`src/rtl/ex_forward_ctrl.sv`:
```
// EX-stage operand forwarding and load-use hazard controller with an EX/MEM/WB shadow pipeline.
// Optional performance counters are built when HAZ_PERF_CNT_EN is defined.
module ex_forward_ctrl (
  input  logic        clk,
  input  logic        reset_n,
  input  logic        id_valid,
  input  logic [4:0]  id_rs,
  input  logic [4:0]  id_rt,
  input  logic        id_uses_rs,
  input  logic        id_uses_rt,
  input  logic [4:0]  id_dest,
  input  logic        id_reg_write,
  input  logic        id_mem_read,
  input  logic        flush,
  output logic [1:0]  fwd_a_sel,
  output logic [1:0]  fwd_b_sel,
  output logic        stall,
  output logic [31:0] stall_count,
  output logic [31:0] fwd_count,
  output logic [23:0] shadow_state
);

  // Handshake: decode presents an instruction with id_valid; it is accepted into EX
  // on an edge where stall and flush are both low, otherwise EX receives a bubble.

  typedef struct packed {
    logic       valid;
    logic       reg_write;
    logic       mem_read;
    logic [4:0] dest;
  } stage_t;

  localparam logic [1:0] SEL_RF  = 2'd0;
  localparam logic [1:0] SEL_EX  = 2'd1;
  localparam logic [1:0] SEL_MEM = 2'd2;

  stage_t     ex_q, mem_q, wb_q;
  stage_t     ex_d;
  logic       raw;
  logic       advance;
  logic [1:0] sel_a_d, sel_b_d;

  function automatic logic stage_hits(input stage_t s, input logic [4:0] r);
    return s.valid && s.reg_write && (s.dest == r) && (r != 5'd0);
  endfunction

  function automatic logic [1:0] pick_sel(input stage_t ex_s, input stage_t mem_s,
                                          input logic [4:0] r, input logic uses);
    logic [1:0] sel;
    sel = SEL_RF;
    if (uses && stage_hits(ex_s, r))       sel = SEL_EX;
    else if (uses && stage_hits(mem_s, r)) sel = SEL_MEM;
    return sel;
  endfunction

  always_comb begin
    raw = id_valid && ex_q.valid && ex_q.mem_read && (ex_q.dest != 5'd0) &&
          ((id_uses_rs && (ex_q.dest == id_rs)) || (id_uses_rt && (ex_q.dest == id_rt)));
    // A squashed instruction never waits on a load.
    stall   = raw && !flush;
    advance = id_valid && !stall && !flush;
  end

  always_comb begin
    ex_d    = '0;
    sel_a_d = SEL_RF;
    sel_b_d = SEL_RF;
    if (advance) begin
      ex_d.valid     = 1'b1;
      ex_d.reg_write = id_reg_write;
      ex_d.mem_read  = id_mem_read;
      ex_d.dest      = id_dest;
      sel_a_d        = pick_sel(ex_q, mem_q, id_rs, id_uses_rs);
      sel_b_d        = pick_sel(ex_q, mem_q, id_rt, id_uses_rt);
    end
  end

  always_ff @(posedge clk or negedge reset_n) begin
    if (!reset_n) begin
      ex_q      <= '0;
      mem_q     <= '0;
      wb_q      <= '0;
      fwd_a_sel <= SEL_RF;
      fwd_b_sel <= SEL_RF;
    end else begin
      wb_q      <= mem_q;
      mem_q     <= ex_q;
      ex_q      <= ex_d;
      fwd_a_sel <= sel_a_d;
      fwd_b_sel <= sel_b_d;
    end
  end

  assign shadow_state = {wb_q, mem_q, ex_q};

`ifdef HAZ_PERF_CNT_EN
  logic [31:0] fwd_inc;

  always_comb begin
    fwd_inc = 32'd0;
    if (sel_a_d != SEL_RF) fwd_inc = fwd_inc + 32'd1;
    if (sel_b_d != SEL_RF) fwd_inc = fwd_inc + 32'd1;
  end

  always_ff @(posedge clk or negedge reset_n) begin
    if (!reset_n) begin
      stall_count <= 32'd0;
      fwd_count   <= 32'd0;
    end else begin
      if (stall) stall_count <= stall_count + 32'd1;
      fwd_count <= fwd_count + fwd_inc;
    end
  end
`else
  assign stall_count = 32'd0;
  assign fwd_count   = 32'd0;
`endif

endmodule

```
`config.mk`:
```
export PLATFORM = ihp-sg13g2
export DESIGN_NAME = ex_forward_ctrl
export DESIGN_NICKNAME = d
export VERILOG_FILES = /design/src/rtl/ex_forward_ctrl.sv
export SDC_FILE = /design/constraint.sdc
export NUM_CORES = 1
export LEC_CHECK = 0
export BUFFER_PORTS_ARGS = -buffer_cell sg13g2_buf_2
export CORE_MARGIN = 25
export CORE_UTILIZATION = 42
export DETAILED_ROUTE_END_ITERATION = 12
export MAX_ROUTING_LAYER = Metal4
export PLACE_DENSITY = 0.86
export SLEW_MARGIN = 20
export SYNTH_ARGS = -nofsm -noshare
export SYNTH_HDL_FRONTEND = slang
export SYNTH_SLANG_ARGS = --single-unit
```
`constraint.sdc`:
```
create_clock -name clk -period 1.2 [get_ports clk]
set_clock_uncertainty 0.1 [all_clocks]
set_input_delay 0.06 -clock clk [delete_from_list [all_inputs] [get_ports clk]]
set_output_delay 0.06 -clock clk [all_outputs]
set_load 0.005 [all_outputs]
```
==> metrics.md <==
| Metric | Value |
|---|---|
| Most frequent cells after synthesis | buf_1 (64), dfrbpq_1 (28), xor2_1 (16) |
| Crit start category | register |
| Failing checks | negative setup slack |
| Pleak | ~170 nW |
| R2r setup slk | -0.1 ns |
| CP Class | register to primary output |
| Pins over their fanout limit | 0 |
| Top cells by area, synth | dfrbpq_1 (53%), buf_1 (18%), xor2_1 (9.1%), nor4_1 (3.8%), nor3_1 (3.2%) |
| Tapcells | 0 |
| Antenna Nets Post-Route | 0 |
| Largest net degree at the start of global routing | 9 |
| Largest area contributor in the synthesized netlist | dfrbpq_1 |
| Num CTS Buffers | 5 |
| Reg2Reg Depth | 8 |
| Pre-antenna DRT Iters | 4 |
| Unique masters post-synth | 19 |
| Hold Crit Depth | 4 |
| Layout area overhead | 35.5% |
| DR WL/cell | around 28 um |
| Fraction of layout cells with a size suffix above 1 | ~28% |
| RSZ-0062 raised after global routing | yes |
| Mapped Area | between 2000 and 3000 sq um |
| CORE AREA | 5840 sq um |
| Top cell type's share of synthesized area | 53.5% |
| Critical path capture point type | primary output |
| # DRC | 0 |
| Max Fclk | just under 0.8 GHz |
| Finished Layout Cells | between 200 and 250 |
| Most frequent cell after synthesis | buf_1 |
| Syn avg cell area | 16.3 sq um |
| Ys flop type | dfrbpq_1 |
| Die area | around 16000 sq um |
| Total chip power | 1.82 mW |
| Longest Clk Path Bufs | 2 |
| ANT cells | 0 |
| Pre-CTS setup slack | -0.0251 ns |
| Max Slew Vio Count | 0 |
| Tcrit/Tclk final | 108% |
| GRT Overall Usage | between 7 and 8% |
| Max_cap viols | 0 |
| Die Wd | 128 um |
| Filler cells | roughly 300 |
| Vias | ~1000 |
| Root Buffer | buf_4 |
| Hold crit path type | primary input to register |
| CP Max Fanout | 3 |
| Ys Warns | 1 |
| WL final | 6760 um |
| CTS HTree Levels | 2 |
| GP Congestion | 0.731 |
| Final hold violation count | 0 |
| Pwr/cell area | approximately 520 nW/um^2 |
| Worst VDD drop | between 1500 and 2000 uV |
| Required time of the worst setup path | roughly 1.0 ns |
| Vias/cell | 4.30 |
| Worst setup slack after layout | -0.0958 ns |
| Worst Path Arrival | 1.14 ns |
| Reg clk slew, reported paths | about 0.050 ns |
| Hold Startpoint | id_rs[2] |
| Fin Setup TNS | -0.887 ns |
| Clock sinks | 28 |
| DP Cell Count | around 220 |
| Hold Path End | fwd_a_sel[1] |
| Initial drt markers | 50 |
| # IOs | between 100 and 150 |
| # port buffers | a little over 50 |
| Number of placement rows | 20 |
| Chip height | roughly 130 um |
| Sequential-to-total area share from yosys stat | a little over half |
| Clock Latency Late Sink | ~0.19 ns |
| Final net count | 268 |
| Overflow after GRT | 0 |
| Initial Utilization | 43.9% |
| Multi-input gate area | approximately 680 sq um |
| Vias in the first global route | ~1200 |
| Outcome | finished, violations left |
| R2R Path Start | shadow_state[3] |
| Number of synthesized register bits | 28 |
| # setup viols final | 11 |
| Area occupied by registers | 1380 sq um |
| Initial antenna violation count | 0 |
| Reg2reg end | shadow_state[0] |
| Slew at the pin with the worst max-slew slack | between 0.2 and 0.25 ns |
| CTS tree | built |
| Post-DP HPWL | about 5700 um |
| First-pass GRT wire length | roughly 9100 um |
| Relative slew slack | about 91% |
| Final Critical Period | 1.30 ns |
| Final core occ | about three fifths |
| Mapped Cells | 157 |
[metrics by stage]
step | hold WS (ns) | cell area (sq um)
after floorplan | 0.0467 | 3020
after global placement | 0.0968 | 3070
after detailed placement | 0.0987 | 3070
after CTS | 0.0307 | 3420
after global routing | 0.0379 | 3480
final | 0.0370 | 3480
[layout make-up]
| type | instances | share of cell area [%] |
|---|---|---|
| flip-flops and latches | 28 | 39.7 |
| clock buffers | 5 | 2.09 |
| multi-input cells | 55 | 19.7 |
| inverters | 8 | 1.25 |
| tie cells | 64 | 13.4 |
| repair buffers | 83 | 24.0 |
[worst max path at each step]
stage / from / endpoint / cells after the start
2_1_floorplan: shadow_state[4] / fwd_b_sel[0] / 5
3_3_place_gp: shadow_state[2] / fwd_a_sel[0] / 5
3_5_place_dp: shadow_state[2] / shadow_state[0] / 6
4_1_cts: shadow_state[3] / stall / 6
5_1_grt: shadow_state[3] / stall / 6
6_report: shadow_state[3] / stall / 6
[critical path: stages, from the launching register on]
cell	delay [ns]
dfrbpq_2	0.20
xor2_1	0.12
nor4_2	0.16
nand3_1	0.16
a21oi_2	0.14
buf_8	0.10
buf_8	0.06
[metal layers]
layer | GRT usage (%) | wire [um] | up-vias
Metal4 | 0 | 84 | 0
Metal3 | 9.46 | 3240 | 17
Metal1 | - | - | 577
Metal2 | 12.5 | 3430 | 451
Metal5 | - | 0 | -
[cell usage in the layout, fill, tap and decap left out, drive strengths merged]
cell type and count:
dfrbpq 28, xnor2 4, and3 1, nor3 9, inv 8, tielo 64
nand3 2, nor4 10, nand2 1, a21oi 1, buf 78, nor2b 4
nand3b 2, xor2 16, nand4 3, nand2b 1, dlygate4sd3 10, nor2 1
[state kept, by name (all words and copies together) (netlist names)]
register,count
fwd_a_sel,2
fwd_b_sel,2
shadow_state,24
[where the power goes]
group          switching, mW  internal (mW)
clock                  0.171          0.154
sequential            0.0138           1.29
combinational          0.103         0.0858
[cell families (layout without fill, tap and decap cells)]
| logic type | after synthesis | after routing | synth area share, % |
|---|---|---|---|
| AOI/OAI and AO/OA | 1 | 1 | 0.566 |
| xor gates and xnor gates | 20 | 20 | 11.3 |
| buffers and inverters | 73 | 96 | 20.7 |
| DFF | 28 | 28 | 53.5 |
| other | 1 | 64 | 0.283 |
| and+or+nand+nor | 34 | 34 | 13.6 |
[timing repair]
action                                  4_1_cts  5_1_grt
hold endpoints to repair                     11        0
endpoints found under the setup margin       11       13
setup buffers                                 8        4
resized for setup                             8        4
hold buffers                                 10        0
pin swaps                                     5        4
cloned                                        0        0
Power figures use the tool's default switching activity.
